===== src/rtl/reg_2bytes_uart_rx.sv =====
// Two-byte frame assembler on the receive side of the UART link.
// Pairs consecutive bytes from the UART RX core into (byte_one, byte_two),
// pulses valid_o when a frame completes, and drops a half frame with a
// timeout_err_o pulse if the second byte is late.
//
// state          | meaning
// S_IDLE         | no byte held; a rising rx_done with enable captures byte one
// S_WAIT_SECOND  | byte one held, counting cycles until byte two or timeout
module reg_2bytes_uart_rx #(
  parameter int unsigned TIMEOUT_CYCLES = 104166
) (
  input  logic       clk_i,
  input  logic       reset_i,
  input  logic       enable_i,
  input  logic [7:0] rx_data_i,
  input  logic       rx_done_i,
  output logic [7:0] byte_one_o,
  output logic [7:0] byte_two_o,
  output logic       valid_o,
  output logic       busy_o,
  output logic       timeout_err_o
);

  localparam int unsigned CW = $clog2(TIMEOUT_CYCLES);
  localparam logic [CW-1:0] CNT_LAST = CW'(TIMEOUT_CYCLES - 1);

  typedef enum logic {
    S_IDLE        = 1'b0,
    S_WAIT_SECOND = 1'b1
  } state_e;

  state_e        state_q;
  logic          rx_done_q;
  logic [7:0]    first_q;
  logic [CW-1:0] cnt_q;
  logic [CW-1:0] cnt_d;
  logic [7:0]    byte_one_q;
  logic [7:0]    byte_two_q;
  logic          valid_q;
  logic          busy_q;
  logic          timeout_q;
  logic          byte_evt;

  // Only the rising edge of rx_done marks a new byte, so a held level counts once.
  always_comb begin
    byte_evt = rx_done_i & ~rx_done_q;
    cnt_d    = cnt_q + 1'b1;
  end

  // Frame sequencer; all outputs are registered alongside the state.
  // The counter cannot wrap: reaching CNT_LAST always leaves S_WAIT_SECOND.
  always_ff @(posedge clk_i or posedge reset_i) begin
    if (reset_i) begin
      state_q    <= S_IDLE;
      rx_done_q  <= 1'b0;
      first_q    <= '0;
      cnt_q      <= '0;
      byte_one_q <= '0;
      byte_two_q <= '0;
      valid_q    <= 1'b0;
      busy_q     <= 1'b0;
      timeout_q  <= 1'b0;
    end else begin
      rx_done_q <= rx_done_i;
      valid_q   <= 1'b0;
      timeout_q <= 1'b0;
      unique case (state_q)
        S_IDLE: begin
          if (byte_evt && enable_i) begin
            first_q <= rx_data_i;
            cnt_q   <= '0;
            busy_q  <= 1'b1;
            state_q <= S_WAIT_SECOND;
          end
        end
        S_WAIT_SECOND: begin
          cnt_q <= cnt_d;
          // A byte arriving on the terminal cycle still completes the frame.
          if (byte_evt) begin
            byte_one_q <= first_q;
            byte_two_q <= rx_data_i;
            valid_q    <= 1'b1;
            busy_q     <= 1'b0;
            state_q    <= S_IDLE;
          end else if (cnt_q == CNT_LAST) begin
            first_q   <= '0;
            timeout_q <= 1'b1;
            busy_q    <= 1'b0;
            state_q   <= S_IDLE;
          end
        end
        default: begin
          busy_q  <= 1'b0;
          state_q <= S_IDLE;
        end
      endcase
    end
  end

  assign byte_one_o    = byte_one_q;
  assign byte_two_o    = byte_two_q;
  assign valid_o       = valid_q;
  assign busy_o        = busy_q;
  assign timeout_err_o = timeout_q;

endmodule


===== config.mk =====
export PLATFORM = ihp-sg13g2
export DESIGN_NAME = reg_2bytes_uart_rx
export DESIGN_NICKNAME = d
export VERILOG_FILES = /design/src/rtl/reg_2bytes_uart_rx.sv
export SDC_FILE = /design/constraint.sdc
export NUM_CORES = 1
export LEC_CHECK = 0
export CAP_MARGIN = 25
export CORE_UTILIZATION = 52
export DETAILED_ROUTE_END_ITERATION = 8
export DONT_BUFFER_PORTS = 1
export HOLD_SLACK_MARGIN = 0.15
export PLACE_DENSITY = 0.83
export SYNTH_ARGS = -nofsm -noshare
export SYNTH_HDL_FRONTEND = slang
export SYNTH_SLANG_ARGS = --single-unit
export TNS_END_PERCENT = 20

===== constraint.sdc =====
create_clock -name clk_i -period 1.7 [get_ports clk_i]
set_clock_uncertainty 0.2 [all_clocks]
set_input_delay 0.425 -clock clk_i [delete_from_list [all_inputs] [get_ports clk_i]]
set_output_delay 0.425 -clock clk_i [all_outputs]
set_load 0.005 [all_outputs]

Word level (Yosys, flattened, before mapping)
Cells that the tools add are included.

storage, ports and cells
  register bits after elaboration = 46
  input bits = 12
  word-level logic and storage cells = 41

cells by class
  add/subtract/negate cells = 1
  equality and inequality tests = 5
  multiplexer cells = 19
  bitwise logic cells = 3
  reduce and logical (&&, ||, !) cells = 4

operators with widths
  cell                                                   count
  one-hot mux 17 bit (2 select lines)                    1
  two-way mux 8 bit                                      3
  adder 17 x 1 -> 17 bit, second input constant          1
  equality test 17 bit, second input constant            1
  two-way mux 17 bit                                     1
  one-hot mux 8 bit (2 select lines)                     1
  two-way mux 1 bit                                      11
  inequality test 2 bit, second input constant           2
  one-hot mux 1 bit (2 select lines)                     2
  AND reduction 2 bit                                    2
  inequality test 3 x 1 -> 1 bit, second input constant  1
  AND reduction 3 bit                                    1
  inequality test 2 x 1 -> 1 bit, second input constant  1
  inverter 1 bit                                         2
  AND 1 bit                                              1
  logical AND 1 bit                                      1

Longest topological paths before layout
Gate-level depths: netlist of run 1.

  depth in word-level cells = 5
  gate-level depth with buffers = 5

Least setup slack after synthesis of run 1
No wires, ideal clock.

  path type = input port to flip-flop
  start point = input rx_done_i
  end point = register byte_one_q[0], in the netlist byte_one_o[0]
  library setup time = 122 ps
  data arrival time = 1,123 ps
  data required time = 1,378 ps
  setup slack = 255 ps
  stages = 5
  cells stage by stage = nor2b_1 > nand2_1 > buf_1 > buf_1 > mux2_1

on the way
  longest elaborated chain between the ends = 2

RTL lines
  what                           RTL line  RTL
  start, declared                16        input logic rx_done_i,
  AND 1 bit                      46        byte_evt = rx_done_i & ~rx_done_q;
  AND reduction 2 bit (no line)  -
  end signal, assigned           80        byte_one_q <= first_q;
  end, declared                  37        logic [7:0] byte_one_q;

No other way between the ends.
A chain may end at the register's enable or synchronous reset.

Worst setup path in the final report of run 1
  start point = input rx_done_i
  end point = register byte_one_q[3], in the netlist byte_one_o[3]

The elaborated chain is that of the path after synthesis.

==> key figures, run 1 <==
CTS
  – CTS Buffer Depth: 2
  – # hold bufs at CTS: 26
  – Skew-Pair Late Insertion Delay: approximately 0.23 ns
  – Sink Count: 46
  – Root Driver: buf_4
  – CTS tree: built
  – Post_cts resized: 0
  – Reg clk slew, reported paths: 0.04 ns
  – CTS HTree Levels: 3
  – CTS Buf Count: 9
  – Post-CTS Setup Inserts: 0

Die
  – Core Footprint: 0.00659 mm^2
  – Rows: 21
  – Die X: 119 um
  – Die ar.: 0.0141 mm^2
  – Die Ht: 119 um
  – Ports: 31
  – Starting density of the core: 55.2%
  – # Taps: 0

Synthesis
  – Cell variety after synth: 26
  – Combinational family with the most area after synthesis: simple AND/OR/NAND/NOR gates
  – Yosys Warn Count: 1
  – Post-synthesis compound-gate area fraction: 5.23%
  – Simple-gate share of the synthesized area: between 10% and 20%
  – Sequential area share after synthesis: 61.9%
  – Synth Cell Area: between 0.003 and 0.004 mm^2
  – Synth Register Bits: 46
  – Synthesized net count: 190
  – Cells after Synth: roughly 180
  – Mux contribution to synthesized area: 12.5%
  – XOR/XNOR Fraction of Synth Area: less than 1%
  – Mean Syn Cell Area: 20.4 um^2

Timing
  – Worst Tran Pin Value: 0.365 ns
  – Highest clock rate: 630 MHz
  – Final Worst Setup Slack: ~0.11 ns
  – Final Hold Fails: 0
  – Max-slew violations: 0
  – Setup total negative slack: 0 ns
  – Fin crit share: 93.4%
  – Final min period: 1.59 ns
  – Max transition margin: 85.4%
  – Max-fanout violation count: 0
  – Final setup viols: 0
  – RSZ-0062 raised after global routing: false

Cells and area
  – Most common cell after layout, fill and taps aside: dfrbpq_1
  – Most frequent cells in the layout: dfrbpq_1, dlygate4sd3_1, nand2_1, mux2_1, inv_1
  – Post-layout nets: 237
  – Layout Cells excl Fill: 225
  – Final core occ: 65.3%
  – # diodes: 0
  – Fillers: slightly below 300
  – Share of cells above drive strength 1: 7.11%
  – Syn-to-layout area delta: 18.2%

Setup path
  – CP required: 1.61 ns
  – Startpoint Class: input pin
  – CP max stage cell: dlygate4sd3_1
  – Crit-path max cell delay: 0.38 ns
  – CP Capture Type: flip-flop
  – CP Max Fanout: 8
  – Crit path kind: input pin to flip-flop
  – WP data arrival: roughly 1.5 ns
  – CP Cell Sequence: nor2b_1 -> nand2_1 -> buf_1 -> mux2_1 -> dlygate4sd3_1

Job
  – Max_cap viols: 0

GRT
  – Largest net degree at the start of global routing: 9
  – Global-route wire length before repair: 10.3 mm
  – Vias in the first global route: 1,523
  – Grt ovf: 0
  – Initial antenna violation count: 0
  – Global Route Usage Sum: 6.66%

Route
  – Detailed Routing Iterations Pass 1: 4
  – Wirelength per Cell: 27.6 um
  – Avg Vias per Cell: 6.80
  – Routed vias: approximately 1,500
  – Antenna viol nets, final: 0
  – DRC: 0
  – DR iter-0 viols: 75
  – Final wirelength: roughly 6.2 mm

Place
  – PortBufs: 0
  – GPL Wtd Cong: 0.472
  – Detailed Place HPWL: 4.40 mm
  – Pre-CTS setup slack: approximately 0.2 ns
  – # placed instances: 188

Outcome
  – Status: finished clean

Power
  – Leak: 174 nW
  – Pwr Density: 630 mW/mm^2
  – VDD IR max: 0.00497 V

Worst hold path
  – Min-delay worst type: flip-flop to flip-flop
==> worst max-delay path: cells and delay by family <==
family                 cells  cell delay (ns)
buffers and inverters      2             0.61
and+or+nand+nor            2             0.29
muxes                      1             0.17
==> synthesized netlist by cell type <==
master / instances / area [um^2]
nor4_1: 4 / 43.5
nand4_1: 3 / 32.7
nor4_2: 1 / 21.8
nor2b_1: 1 / 9.07
nand2_1: 25 / 181
dfrbpq_1: 46 / 2250
nor3_1: 2 / 18.1
and3_1: 1 / 12.7
a21oi_1: 1 / 9.07
xnor2_1: 1 / 14.5
inv_1: 12 / 65.3
or2_2: 1 / 10.9
nand3_1: 13 / 118
a22oi_1: 8 / 86.8
o21ai_1: 9 / 81.6
nor2_2: 1 / 10.9
buf_1: 5 / 36.3
nand2b_1: 3 / 27.2
mux2_1: 24 / 435
a21o_1: 1 / 12.7
and2_1: 1 / 9.07
mux2_2: 1 / 20.0
nand3b_1: 1 / 12.7
and4_1: 2 / 29.0
xor2_1: 1 / 14.5
nor2_1: 10 / 72.6
==> sequential cells by signal (all words and copies together) (netlist names) <==
name / cells
timeout_err_o: 1
cnt_q: 17
rx_done_q: 1
first_q: 8
byte_one_o: 8
byte_two_o: 8
state_q: 1
busy_o: 1
valid_o: 1
==> worst paths after layout <==
path	slack, ns	from	endpoint	cells after the start
min reg2reg	0.14	byte_two_o[0]	byte_two_o[0]	1
min	0.14	byte_two_o[0]	byte_two_o[0]	1
max in group asynchronous	0.69	reset_i	cnt_q[10]	3
min in group asynchronous	0.23	reset_i	byte_two_o[4]	1
max reg2reg	0.12	state_q	byte_one_o[3]	4
max	0.11	rx_done_i	byte_one_o[3]	5
==> kinds of logic after synthesis <==
| kind of cell | after synthesis |
|---|---|
| buffers and inverters | 17 |
| AO/OA/AOI/OAI | 19 |
| AND/OR/NAND/NOR | 69 |
| multiplexers | 25 |
| flip-flops | 46 |
| XOR/XNOR | 2 |
==> report_power, final <==
group | switching [mW] | internal, mW
sequential | 0.126 | 1.79
clock | 0.226 | 0.198
combinational | 0.124 | 0.245
==> routing by layer <==
metal | GRT usage (%) | wire length [um]
Metal2 | 17.9 | 3400
Metal3 | 9.74 | 2550
Metal4 | 0.0674 | 235
Metal5 | 0 | 23
==> stage by stage <==
| stage | total power [mW] | hold slack, ns | cell area (um^2) |
|---|---|---|---|
| floorplan | 2.07 | 0.0657 | 3640 |
| global placement | 2.14 | 0.0812 | 3740 |
| detailed placement | 2.16 | 0.0858 | 3740 |
| CTS | 2.72 | 0.150 | 4300 |
| global route | 2.82 | 0.165 | 4300 |
| finish | 2.71 | 0.137 | 4300 |
==> final cells by class <==
| type | instances | area (um^2) | share of cell area [%] |
|---|---|---|---|
| flip-flops and latches | 46 | 2250 | 52.4 |
| inverters | 12 | 65.3 | 1.52 |
| clock buffers | 9 | 131 | 3.04 |
| clock inverters | 2 | 10.9 | 0.253 |
| repair buffers | 41 | 559 | 13.0 |
| multi-input cells | 115 | 1280 | 29.8 |
No activity file was read; power rests on OpenSTA's default activity.
==> inputs of run 2 (changes only) <==
==> constraint.sdc (replaced) <==
create_clock -name clk_i -period 1.7 [get_ports clk_i]
set_clock_uncertainty 0.2 [all_clocks]
set_input_delay 0.17 -clock clk_i [delete_from_list [all_inputs] [get_ports clk_i]]
set_output_delay 0.17 -clock clk_i [all_outputs]
set_load 0.1 [all_outputs]
==> key figures, run 2 (same netlist as run 1, synthesis figures left out) <==
Outcome
  – Status: finished clean

Die
  – Core Footprint: 0.00659 mm^2
  – Die Ht: about 120 um
  – # Taps: 0
  – Rows: 21
  – Die ar.: 0.0141 mm^2
  – Ports: 31
  – Starting density of the core: between 50 and 60%
  – Die X: 119 um

Place
  – PortBufs: 0
  – Detailed Place HPWL: between 4 and 5 mm
  – GPL Wtd Cong: 0.474
  – Placed instance area: 0.00384 mm^2
  – Pre-CTS setup slack: 0.172 ns

CTS
  – CTS Buf Count: 9
  – CTS HTree Levels: 3
  – Sink Count: 46
  – Skew-Pair Late Insertion Delay: 0.23 ns
  – Reg clk slew, reported paths: around 0.050 ns
  – CTS Buffer Depth: 2
  – Root Driver: buf_4
  – CTS tree: built

GRT
  – Global-route wire length before repair: 12.0 mm
  – Initial antenna violation count: 0
  – Largest net degree at the start of global routing: 9
  – Global Route Usage Sum: 7.79%
  – Grt ovf: 0
  – Vias in the first global route: approximately 1,800

Power
  – Pwr Density: ~750 mW/mm^2
  – VDD IR max: 0.00686 V
  – Power after layout: between 3 and 4 mW
  – Leak: approximately 160 nW

Cells and area
  – Final core occ: 69.9%
  – Most frequent cells in the layout: dfrbpq_1, dlygate4sd3_1, buf_1, nand2_1, mux2_1
  – Most common cell after layout, fill and taps aside: dfrbpq_1
  – Reg area: 0.00225 mm^2
  – Share of cells above drive strength 1: around 5.4%
  – # diodes: 0
  – Syn-to-layout area delta: 26.7%
  – Fillers: 270
  – Final Instance Area: 0.00461 mm^2
  – Max reg flops: 17
  – Post-layout nets: between 200 and 300
  – Multi-input gate area: 0.00128 mm^2
  – Reg with most FFs: cnt_q

Setup path
  – Startpoint Class: flip-flop
  – Reg2reg setup slack: 0.13 ns
  – CP Capture Type: flip-flop
  – WP data arrival: 1.47 ns
  – CP Max Fanout: 7
  – CP top delay family: simple AND/OR/NAND/NOR gates
  – CP required: 1.60 ns
  – Crit-path max cell delay: 0.27 ns
  – Buffers & Inverters on Critical Path: 1
  – CP Cell Sequence: nand3_1 -> nor4_1 -> and3_2 -> buf_1 -> a22oi_1
  – Crit path kind: flip-flop to flip-flop
  – CP max stage cell: dfrbpq_1

Timing
  – Max-slew violations: 0
  – Fin crit share: 92.5%
  – Final Hold Fails: 0
  – Final setup viols: 0
  – Final Worst Setup Slack: 0.128 ns
  – Final min period: 1.57 ns
  – RSZ-0062 raised after global routing: false
  – Worst Tran Pin Value: 0.445 ns
  – Max transition margin: 82.3%
  – Highest clock rate: 636 MHz
  – Setup total negative slack: 0 ns
  – Max-fanout violation count: 0

Route
  – Routed vias: 1,699
  – Detailed Routing Iterations Pass 1: 4
  – DR iter-0 viols: 138
  – Routed wl Metal3: 2.79 mm
  – DRC: 0
  – Avg Vias per Cell: 6.61
  – Wl on Metal2: 4.24 mm
  – Metal4 routed WL: ~460 um
  – Top layer reached by signal wires: Metal5
  – Antenna viol nets, final: 0
  – Final wirelength: between 7 and 8 mm
  – Wirelength per Cell: between 20 and 30 um

Worst hold path
  – Min-delay worst type: flip-flop to flip-flop

Job
  – Max_cap viols: 0
run 2: report_power, final:
part | switching [mW] | internal, mW
sequential | 0.0998 | 1.79
combinational | 0.751 | 0.387
clock | 0.232 | 0.198
total | 1.08 | 2.37
run 2: area by class of cell:
cell class	instances	area share (%)
inverter	12	1.42
clock inverter	2	0.236
timing repair buffer	73	18.8
sequential	46	48.9
multi-input combinational	115	27.9
clock buffer	9	2.83
run 2: path summary, 6_finish.rpt:
kind                            startpoint       endpoint  depth (start not counted)
worst min register to register    cnt_q[4]       cnt_q[4]                          1
worst max register to register    cnt_q[0]     first_q[6]                          5
min in group asynchronous          reset_i  timeout_err_o                          2
worst max-delay path              cnt_q[0]     first_q[6]                          5
max in group asynchronous          reset_i  byte_one_o[1]                          4
worst min-delay path              cnt_q[4]       cnt_q[4]                          1
run 2: repair_timing:
item                                   CTS  global route
setup endpoints to repair                0             4
endpoints found under the hold margin   36             0
setup buffers                            0             3
hold buffers                            37             0
resized for setup                        0             1
run 2: worst register-to-register path: cells and delay by family (launching register included):
| kind | cells | stage delay (ns) |
|---|---|---|
| compound gates | 1 | 0.12 |
| buf+inv | 1 | 0.17 |
| flops | 1 | 0.27 |
| simple gates | 3 | 0.69 |
run 2: layer usage:
layer,vias to the layer above,track usage (%)
Metal4,2,0.202
Metal3,82,9.90
Metal2,799,22.7
Metal1,816,-
Metal5,-,0
run 2: metrics by stage:
| step | hold slack [ns] | instances |
|---|---|---|
| after detailed placement | 0.00337 | 206 |
| after global routing | 0.167 | 257 |
| after global placement | 0.00312 | 206 |
| final | 0.154 | 257 |
| after CTS | 0.150 | 254 |
| after floorplan | 0.00223 | 178 |
